$ cat config.mk
export PLATFORM = asap7
export DESIGN_NAME = pstruct_field_arbiter
export DESIGN_NICKNAME = d
export VERILOG_FILES = /design/src/rtl/pstruct_cfg_pkg.sv /design/src/rtl/pstruct_field_arbiter_rr_pick.sv /design/src/rtl/pstruct_field_arbiter.sv
export SDC_FILE = /design/constraint.sdc
export NUM_CORES = 1
export LEC_CHECK = 0
export BUFFER_PORTS_ARGS = -buffer_cell BUFx2_ASAP7_75t_R
export CAP_MARGIN = 5
export CORE_ASPECT_RATIO = 0.9
export CORE_UTILIZATION = 43
export CORNER = TC
export DETAILED_ROUTE_END_ITERATION = 10
export MAX_ROUTING_LAYER = M5
export PLACE_DENSITY = 0.69
export SLEW_MARGIN = 20
export SYNTH_ARGS = -nofsm -noshare
export SYNTH_HDL_FRONTEND = slang
export SYNTH_SLANG_ARGS = --single-unit
$ cat constraint.sdc
# times in ps, capacitances in fF
create_clock -name clk -period 610 [get_ports clk]
set_clock_uncertainty 10 [all_clocks]
set_input_delay 0 -clock clk [delete_from_list [all_inputs] [get_ports clk]]
set_output_delay 0 -clock clk [all_outputs]
set_load 5 [all_outputs]
$ cat src/rtl/pstruct_cfg_pkg.sv
// pstruct_cfg_pkg: shared types and constants for the packed-struct config arbiter
package pstruct_cfg_pkg;

    typedef struct packed {
        logic [7:0] ctrl;
        logic [8:0] data;
    } cfg_t;

    localparam logic FIELD_DATA = 1'b0;
    localparam logic FIELD_CTRL = 1'b1;
    localparam int   DATA_MSB   = 8;
    localparam int   CTRL_MSB   = 7;

    typedef enum logic {IDLE, APPLY} arb_state_e;

endpackage

$ cat src/rtl/pstruct_field_arbiter_rr_pick.sv
// rr_pick: combinational round-robin picker, first set bit at or after ptr with wrap
module rr_pick #(
    parameter int N = 3,
    parameter int W = $clog2(N)
) (
    input  logic [N-1:0] req,
    input  logic [W-1:0] ptr,
    output logic [N-1:0] grant,
    output logic [W-1:0] idx
);

    // scan downward so the candidate closest to ptr is assigned last and wins
    always_comb begin
        logic [W-1:0] c;
        c = '0;
        idx = '0;
        for (int k = N - 1; k >= 0; k--) begin
            c = W'((int'(ptr) + k) % N);
            if (req[c]) idx = c;
        end
        grant = '0;
        grant[idx] = |req;
    end

endmodule

$ cat src/rtl/pstruct_field_arbiter.sv
// pstruct_field_arbiter: round-robin nibble writer into a locked packed-struct register
module pstruct_field_arbiter
    import pstruct_cfg_pkg::*;
#(
    parameter int         NREQ     = 3,
    parameter logic [8:0] RST_DATA = 9'h001
) (
    input  logic              clk,
    input  logic              rst_n,
    input  logic [NREQ-1:0]   req_valid,
    output logic [NREQ-1:0]   req_ready,
    input  logic [NREQ-1:0]   req_field,
    input  logic [NREQ*4-1:0] req_lsb,
    input  logic [NREQ*4-1:0] req_val,
    output logic [16:0]       cfg_q,
    output logic [7:0]        o,
    output logic              busy,
    output logic              err
);

    localparam int W = $clog2(NREQ);

    arb_state_e     state, state_next;
    cfg_t           cfg, upd;
    logic [W-1:0]   rr_ptr, widx;
    logic [NREQ-1:0] grant;
    logic           lat_field;
    logic [3:0]     lat_lsb, lat_val;
    logic [3:0]     lsb_a [NREQ];
    logic [3:0]     val_a [NREQ];
    logic           locked, oob;

    for (genvar g = 0; g < NREQ; g++) begin : g_unpack
        assign lsb_a[g] = req_lsb[g*4 +: 4];
        assign val_a[g] = req_val[g*4 +: 4];
    end

    rr_pick #(.N(NREQ), .W(W)) u_pick (
        .req   (req_valid),
        .ptr   (rr_ptr),
        .grant (grant),
        .idx   (widx)
    );

    // FSM state register
    always_ff @(posedge clk or negedge rst_n) begin
        if (!rst_n) state <= IDLE;
        else        state <= state_next;
    end

    // FSM next state: one accept cycle, one apply cycle
    always_comb begin
        state_next = (state == APPLY) ? IDLE : ((|req_valid) ? APPLY : IDLE);
    end

    // FSM outputs: grants only while idle, err flags dropped writes during apply
    always_comb begin
        locked    = cfg.ctrl[7] && (lat_field == FIELD_DATA);
        oob       = int'(lat_lsb) > ((lat_field == FIELD_CTRL) ? CTRL_MSB : DATA_MSB);
        req_ready = (state == IDLE) ? grant : '0;
        busy      = (state == APPLY);
        err       = (state == APPLY) && (locked || oob);
    end

    // read-modify-write of the latched member; shifts clip bits above the member msb
    always_comb begin
        upd = cfg;
        if (lat_field == FIELD_CTRL)
            upd.ctrl = (cfg.ctrl & ~(8'h0F << lat_lsb)) | (8'(lat_val) << lat_lsb);
        else if (!cfg.ctrl[7])
            upd.data = (cfg.data & ~(9'h00F << lat_lsb)) | (9'(lat_val) << lat_lsb);
    end

    // request latch, pointer advance and register commit
    always_ff @(posedge clk or negedge rst_n) begin
        if (!rst_n) begin
            cfg       <= '{ctrl: 8'h00, data: RST_DATA};
            rr_ptr    <= '0;
            lat_field <= FIELD_DATA;
            lat_lsb   <= '0;
            lat_val   <= '0;
        end else if (state == APPLY) begin
            cfg <= upd;
        end else if (|req_valid) begin
            lat_field <= req_field[widx];
            lat_lsb   <= lsb_a[widx];
            lat_val   <= val_a[widx];
            rr_ptr    <= (widx == W'(NREQ - 1)) ? '0 : widx + W'(1);
        end
    end

    assign cfg_q = cfg;
    assign o     = cfg.data[8:1];

endmodule

==> results of run 1 <==
-- per-layer routing --
layer  global-route usage (%)  vias to the layer above  wire (µm)
M7                          -                        -          0
M6                          -                        0          0
M5                       2.26                        0         16
M4                       2.89                       21         52
M3                       13.9                      113        277
M2                       15.7                     1213        217
M1                          -                      933          -
-- critical path: cells and delay by family (launching register included) --
family,cells,cell delay (ps)
buffers and inverters,2,83
AND/OR/NAND/NOR,1,44
AO/OA/AOI/OAI,1,46
flip-flops,1,82
-- power breakdown --
| part | leakage [nW] | switching, mW | internal [mW] |
|---|---|---|---|
| sequential | 5.01 | 0.0282 | 0.0883 |
| combinational | 19.2 | 0.125 | 0.0955 |
| clock | 0.546 | 0.0178 | 0.0131 |
-- layout by cell type, fill, tap and decap left out, types with 4 or more instances in the layout --
cell type / count
OR3x1_ASAP7_75t_R: 4
DFFASRHQNx1_ASAP7_75t_R: 29
INVx1_ASAP7_75t_R: 30
AO22x2_ASAP7_75t_R: 9
AOI21x1_ASAP7_75t_R: 11
OAI21x1_ASAP7_75t_R: 6
AND4x1_ASAP7_75t_R: 4
AND2x2_ASAP7_75t_R: 19
OA21x2_ASAP7_75t_R: 19
NOR2x1_ASAP7_75t_R: 6
BUFx2_ASAP7_75t_R: 109
NAND2x1_ASAP7_75t_R: 13
AO221x1_ASAP7_75t_R: 10
AND3x1_ASAP7_75t_R: 6
AO21x1_ASAP7_75t_R: 13
TIEHIx1_ASAP7_75t_R: 29
-- cells by family (layout without fill, tap and decap cells) --
kind of cell,Yosys count,count (layout)
AOI/OAI and AO/OA,74,74
DFF,29,29
xor gates and xnor gates,2,2
buffers and inverters,50,141
other,1,29
and+or+nand+nor,59,59
-- state kept, by name, indices dropped and copies added, names as in the netlist --
name       flops
lat_field      1
rr_ptr         2
busy           1
cfg_q         17
lat_lsb        4
lat_val        4
-- final cells by class --
| cell class | instances | area share [%] |
|---|---|---|
| clock buffers | 8 | 1.55 |
| flip-flops and latches | 29 | 29.2 |
| inverters | 32 | 3.88 |
| tie cells | 29 | 3.37 |
| multi-input cells | 135 | 38.0 |
| repair buffers | 101 | 19.6 |
| well taps | 56 | 4.34 |
-- Yosys cell counts, types with 2 or more instances --
cell type / instances
NAND2x1_ASAP7_75t_R: 13
BUFx2_ASAP7_75t_R: 14
OA21x2_ASAP7_75t_R: 19
AOI21x1_ASAP7_75t_R: 11
DFFASRHQNx1_ASAP7_75t_R: 29
OR3x1_ASAP7_75t_R: 4
XNOR2x2_ASAP7_75t_R: 2
AND2x2_ASAP7_75t_R: 19
NOR2x1_ASAP7_75t_R: 6
OAI21x1_ASAP7_75t_R: 6
AO22x2_ASAP7_75t_R: 9
AND3x1_ASAP7_75t_R: 6
BUFx6f_ASAP7_75t_R: 2
AO22x1_ASAP7_75t_R: 2
BUFx3_ASAP7_75t_R: 2
INVx1_ASAP7_75t_R: 30
AO32x1_ASAP7_75t_R: 2
AND4x1_ASAP7_75t_R: 4
OR2x2_ASAP7_75t_R: 2
AO21x1_ASAP7_75t_R: 13
AO221x1_ASAP7_75t_R: 10
INVx3_ASAP7_75t_R: 2
-- worst max path at each step --
stage / startpoint / to / slack [ps]
2_1_floorplan: busy / cfg_q[1] / 363
3_3_place_gp: lat_lsb[2] / cfg_q[14] / 327
3_5_place_dp: lat_lsb[2] / cfg_q[5] / 320
4_1_cts: busy / req_ready[0] / 294
5_1_grt: busy / req_ready[0] / 277
6_report: busy / req_ready[0] / 296
-- metrics by stage --
step | hold slack (ps) | total power, mW | worst slack (ps) | cell area (µm²)
global placement | 15.8 | 0.327 | 327 | 34.1
detailed placement | 15.6 | 0.330 | 320 | 34.1
global route | 4.73 | 0.383 | 277 | 37.6
finish | -0.0349 | 0.368 | 296 | 37.6
CTS | 0.259 | 0.369 | 294 | 37.5
floorplan | -36.7 | 0.295 | 363 | 29.5
==> impl_table.tex, run 1 <==
\begin{tabular}{lr}
\hline
Metric & Value \\
\hline
\multicolumn{2}{l}{\textbf{Outcome}} \\
Status & finished, violations left \\
Violated checks & hold timing \\
\multicolumn{2}{l}{\textbf{STA}} \\
Final min period & 314 ps \\
Highest achievable clock rate & 3180 MHz \\
Count of pins over their slew limit & 0 \\
Tightest Pin Transition & 130 ps \\
Slew HR & 59.3\% \\
Setup repair after global routing missed its margin & no \\
Final period utilization & 51.6\% \\
Number of failing hold endpoints at the final stage & 1 \\
Count of endpoints failing setup in the final report & 0 \\
Post-Route Hold Slack & -0.0349 ps \\
Setup Total Neg Slack & 0 ps \\
\multicolumn{2}{l}{\textbf{Route}} \\
DRC errors left & 0 \\
Wire length after detailed routing & 564 µm \\
DRT iter0 DRCs & 54 \\
Wire length per cell & 1.45 µm \\
Via count normalized by instance count & 5.85 \\
ANT nets after route & 0 \\
Detailed-route via count & 2280 \\
First-pass iteration count of the detailed router & 4 \\
\multicolumn{2}{l}{\textbf{Clock network}} \\
Maximum clock insertion buffer count & 2 \\
CTS Root Cell & BUFx2\_ASAP7\_75t\_R \\
Number of gates resized after CTS & 0 \\
Source-to-sink clock delay at the later pin of the worst-skew pair & 48 ps \\
Clock buffer count from CTS & 5 \\
Post-CTS Setup Inserts & 0 \\
TritonCTS Sinks & 29 \\
Clock tree from TritonCTS & done \\
Number of buffers inserted by hold repair at cts & 39 \\
Register clock-pin slew on the reported worst setup and hold paths & 26 ps \\
H-tree levels & 2 \\
\multicolumn{2}{l}{\textbf{Floorplanning}} \\
Die height & 9.69 µm \\
Top-level port count & 62 \\
Overall die area & 102 µm² \\
Std-Cell Rows & 28 \\
Initial standard-cell utilization of the core & 44.1\% \\
Placeable core area & 64.1 µm² \\
Die width & 10.5 µm \\
\multicolumn{2}{l}{\textbf{Pwr}} \\
Maximum vdd ir drop & 0.00213 V \\
Static leakage & 24.8 nW \\
PD cells & 9780 nW/µm² \\
\multicolumn{2}{l}{\textbf{Logic synthesis}} \\
Warnings, synthesis & 1 \\
Area share of fa/ha/maj cells after synthesis & 0\% \\
Largest family of logic cells by synthesized area & compound AO/OA/AOI/OAI gates \\
Most frequently used flop master after synthesis & DFFASRHQNx1\_ASAP7\_75t\_R \\
Post-synth top area cell & DFFASRHQNx1\_ASAP7\_75t\_R \\
Post-synthesis xor/xnor area fraction & 1.13\% \\
Synthesized area divided by synthesized cell count & 0.131 µm² \\
Synth async-reset ratio & 100\% \\
Mapped cell area & 28.3 µm² \\
Proportion of synthesized chip area in sequential cells & 38.9\% \\
Share of synthesized cell area in and, or, nand and nor gates & 19.1\% \\
Top-area cell type share of the netlist area & 38.9\% \\
Count of distinct cell types in the synthesized netlist & 30 \\
Fraction of the mapped netlist area in compound gates & 30.3\% \\
Cell types with the largest area share after synthesis & DFFASRHQNx1\_ASAP7\_75t\_R, OA21x2\_ASAP7\_75t\_R, AND2x2\_ASAP7\_75t\_R \\
Yosys reg bits & 29 \\
Gate Count Post-Synth & 215 \\
\multicolumn{2}{l}{\textbf{Critical path}} \\
CP cell instances & OAI21x1, INVx1, AND3x2, BUFx2 \\
Biggest fanout along the worst timing path & 12 \\
Element type at the critical path end & output pin \\
Path depth of the worst reg2reg path & 5 \\
Critical path start-end classification & reg2out \\
R2r setup slk & 317 ps \\
Critical Path RT & 600 ps \\
Critical Path Start Type & register \\
Slowest stage delay, CP & 82 ps \\
WP data arrival & 304 ps \\
Reg-to-reg critical path startpoint & lat\_lsb[2] \\
Slowest library cell on the worst path & DFFASRHQNx1\_ASAP7\_75t\_R \\
Reg-to-reg endpoint & cfg\_q[14] \\
\multicolumn{2}{l}{\textbf{GRT}} \\
Number of global-route vias before repair & 2265 \\
Aggregate global-route resource usage & 9.23\% \\
Global-route wire length before repair & 957 µm \\
Grt total ovfl & 0 \\
Maximum number of pins on one net before global-route repair & 30 \\
\multicolumn{2}{l}{\textbf{Min path}} \\
Path category of the worst min-delay check & in2async \\
\multicolumn{2}{l}{\textbf{Final layout}} \\
Area of the multi-input gates & 14.3 µm² \\
Post-layout net count & 365 \\
Number of diodes added for antenna fixing & 0 \\
Combined flip-flop and latch cell area & 11.0 µm² \\
Finished Layout Cells & 390 \\
Layout cell share with drive strength beyond 1 & 50.0\% \\
Layout overhead on the synthesized area & 33.0\% \\
Fin util & 58.6\% \\
Fill count & 352 \\
\multicolumn{2}{l}{\textbf{Place}} \\
Detailed-placement wirelength estimate & 444 µm \\
RD Place Congestion & 0.582 \\
Input/output buffers & 61 \\
Placed insts & 342 \\
\multicolumn{2}{l}{\textbf{Flow run}} \\
Max cap viols & 0 \\
\hline
\end{tabular}
Power figures use the tool's default switching activity.
==> run 2, diff against run 1 <==
Clock period 610 ps to 300 ps, I/O delays scaled along.
==> run 2 against run 1 <==
  * The run now ends clean
  * Core utilization rose by 1.5 points
  * First-iteration DRC count fell by 26%
  * Highest routed layer unchanged
  * Sequential share of layout area fell by 0.71 points
==> impl_table.tex, run 2 (synthesized netlist as in run 1, its figures left out) <==
\begin{tabular}{lr}
\hline
Metric & Value \\
\hline
\multicolumn{2}{l}{\textbf{STA}} \\
Slew HR & 61.3\% (was 59.3\%) \\
Number of failing hold endpoints at the final stage & 0 (was 1) \\
Tightest Pin Transition & 124 ps (was 130 ps) \\
Highest achievable clock rate & 3570 MHz \\
Count of pins over their slew limit & 0 (unchanged) \\
Final period utilization & 93.5\% \\
Setup repair after global routing missed its margin & no (unchanged) \\
Final min period & 280 ps \\
Setup Total Neg Slack & 0 ps (unchanged) \\
Count of endpoints failing setup in the final report & 0 (unchanged) \\
\multicolumn{2}{l}{\textbf{Clock network}} \\
Clock tree from TritonCTS & done (unchanged) \\
CTS Root Cell & BUFx2\_ASAP7\_75t\_R (unchanged) \\
TritonCTS Sinks & 29 (unchanged) \\
Source-to-sink clock delay at the later pin of the worst-skew pair & 50 ps (was 48 ps) \\
Maximum clock insertion buffer count & 2 (unchanged) \\
Register clock-pin slew on the reported worst setup and hold paths & 29 ps (was 26 ps) \\
Clock buffer count from CTS & 5 (unchanged) \\
H-tree levels & 2 (unchanged) \\
\multicolumn{2}{l}{\textbf{Final layout}} \\
Number of diodes added for antenna fixing & 0 (unchanged) \\
Flip-flop count of the largest register after layout & 17 (unchanged) \\
Most common cell after layout, fill and taps aside & BUFx2\_ASAP7\_75t\_R (unchanged) \\
Layout cell share with drive strength beyond 1 & 51.8\% (was 50.0\%) \\
Finished Layout Cells & 398 (was 390) \\
Highest-count cells in the layout ignoring fill and taps & BUFx2\_ASAP7\_75t\_R, INVx1\_ASAP7\_75t\_R, DFFASRHQNx1\_ASAP7\_75t\_R, TIEHIx1\_ASAP7\_75t\_R (unchanged) \\
Post-layout net count & 373 (was 365) \\
Layout overhead on the synthesized area & 36.3\% (was 33.0\%) \\
\multicolumn{2}{l}{\textbf{Place}} \\
Input/output buffers & 61 (unchanged) \\
RD Place Congestion & 0.572 (was 0.582) \\
Placed insts & 347 (was 342) \\
Detailed-placement wirelength estimate & 433 µm (was 444 µm) \\
\multicolumn{2}{l}{\textbf{GRT}} \\
Number of global-route vias before repair & 2227 (was 2265) \\
Maximum number of pins on one net before global-route repair & 30 (unchanged) \\
Global-route wire length before repair & 964 µm (was 957 µm) \\
Aggregate global-route resource usage & 9.22\% (was 9.23\%) \\
Grt total ovfl & 0 (unchanged) \\
\multicolumn{2}{l}{\textbf{Pwr}} \\
Total power & 0.768 mW (was 0.368 mW) \\
Maximum vdd ir drop & 0.00481 V (was 0.00213 V) \\
Static leakage & 26.1 nW (was 24.8 nW) \\
PD cells & 19900 nW/µm² (was 9780 nW/µm²) \\
\multicolumn{2}{l}{\textbf{Floorplanning}} \\
Die height & 9.69 µm (unchanged) \\
Initial standard-cell utilization of the core & 44.1\% (unchanged) \\
Overall die area & 102 µm² (unchanged) \\
Die width & 10.5 µm (unchanged) \\
Top-level port count & 62 (unchanged) \\
Std-Cell Rows & 28 (unchanged) \\
Placeable core area & 64.1 µm² (unchanged) \\
\multicolumn{2}{l}{\textbf{Critical path}} \\
Critical Path Start Type & register (unchanged) \\
Element type at the critical path end & output pin (unchanged) \\
Critical Path RT & 290 ps (was 600 ps) \\
Critical path start-end classification & reg2out (unchanged) \\
Biggest fanout along the worst timing path & 10 (was 12) \\
WP data arrival & 270 ps (was 304 ps) \\
R2r setup slk & 24 ps (was 317 ps) \\
\multicolumn{2}{l}{\textbf{Route}} \\
DRC errors left & 0 (unchanged) \\
Wire length per cell & 1.42 µm (was 1.45 µm) \\
First-pass iteration count of the detailed router & 4 (unchanged) \\
DRT iter0 DRCs & 40 (was 54) \\
Wire length after detailed routing & 564 µm (unchanged) \\
ANT nets after route & 0 (unchanged) \\
Detailed-route via count & 2287 (was 2280) \\
Via count normalized by instance count & 5.75 (was 5.85) \\
\multicolumn{2}{l}{\textbf{Min path}} \\
Path category of the worst min-delay check & in2async (unchanged) \\
\multicolumn{2}{l}{\textbf{Flow run}} \\
Max cap viols & 0 (unchanged) \\
\multicolumn{2}{l}{\textbf{Outcome}} \\
Status & finished clean (was finished, violations left) \\
\hline
\end{tabular}
## run 2: critical path, stage by stage (launching register included)
cell                     delay (ps)
DFFASRHQNx1_ASAP7_75t_R          77
INVx1_ASAP7_75t_R                20
OA21x2_ASAP7_75t_R               27
AO21x2_ASAP7_75t_R               34
AND3x2_ASAP7_75t_R               33
BUFx2_ASAP7_75t_R                28
## run 2: final timing paths
path / startpoint / endpoint / cells past startpoint
worst max-delay path: rr_ptr[0] / req_ready[0] / 5
max in group asynchronous: rst_n / cfg_q[0] / 4
worst max register to register: rr_ptr[1] / lat_lsb[0] / 7
worst min-delay path: rst_n / cfg_q[8] / 4
worst min register to register: cfg_q[4] / cfg_q[4] / 2
min in group clk: req_valid[1] / busy / 4
## run 2: report_power, final
part           switching, mW  internal, mW
Combinational          0.264         0.206
Clock                 0.0389        0.0326
Sequential            0.0472         0.179
Total                  0.350         0.418
## run 2: timing repair
item / 4_1_cts / 5_1_grt
cloned: 0 / 0
setup buffers: 0 / 2
endpoints found under the hold margin: 41 / 0
pin swaps: 0 / 0
gates resized for setup: 1 / 1
setup endpoints to repair: 1 / 1
hold buffers: 41 / 0
## run 2: area by class of cell
cell class                      instances  area (µm²)
Clock inverter                          1      0.0729
Multi-Input combinational cell        135        14.3
Timing Repair Buffer                  109        8.16
Tap cell                               56        1.63
Fill cell                             363        25.6
Clock buffer                            7       0.612
Sequential cell                        29        11.0
Tie cell                               29        1.27
Inverter                               32        1.46
## run 2: through the flow
| step | instance area [µm²] | util (%) | worst slack (ps) | hold slack, ps |
|---|---|---|---|---|
| 6_report | 38.5 | 60.1 | 19.6 | 2.72 |
| 5_1_grt | 38.5 | 60.1 | 5.37 | 1.93 |
| 4_1_cts | 38.3 | 59.7 | 3.99 | 4.11 |
| 3_5_place_dp | 34.6 | 54.0 | 41.2 | 15.7 |
| 3_3_place_gp | 34.6 | 54.0 | 43.5 | 15.4 |
| 2_1_floorplan | 29.5 | - | 53.4 | -36.7 |
## run 2: metal layers
| metal | up-vias | wire length [µm] | global-route usage, % |
|---|---|---|---|
| M1 | 949 | - | - |
| M2 | 1182 | 221 | 15.6 |
| M3 | 131 | 267 | 13.6 |
| M4 | 25 | 56 | 2.97 |
| M5 | 0 | 18 | 2.62 |
| M6 | 0 | 0 | - |
| M7 | - | 0 | - |
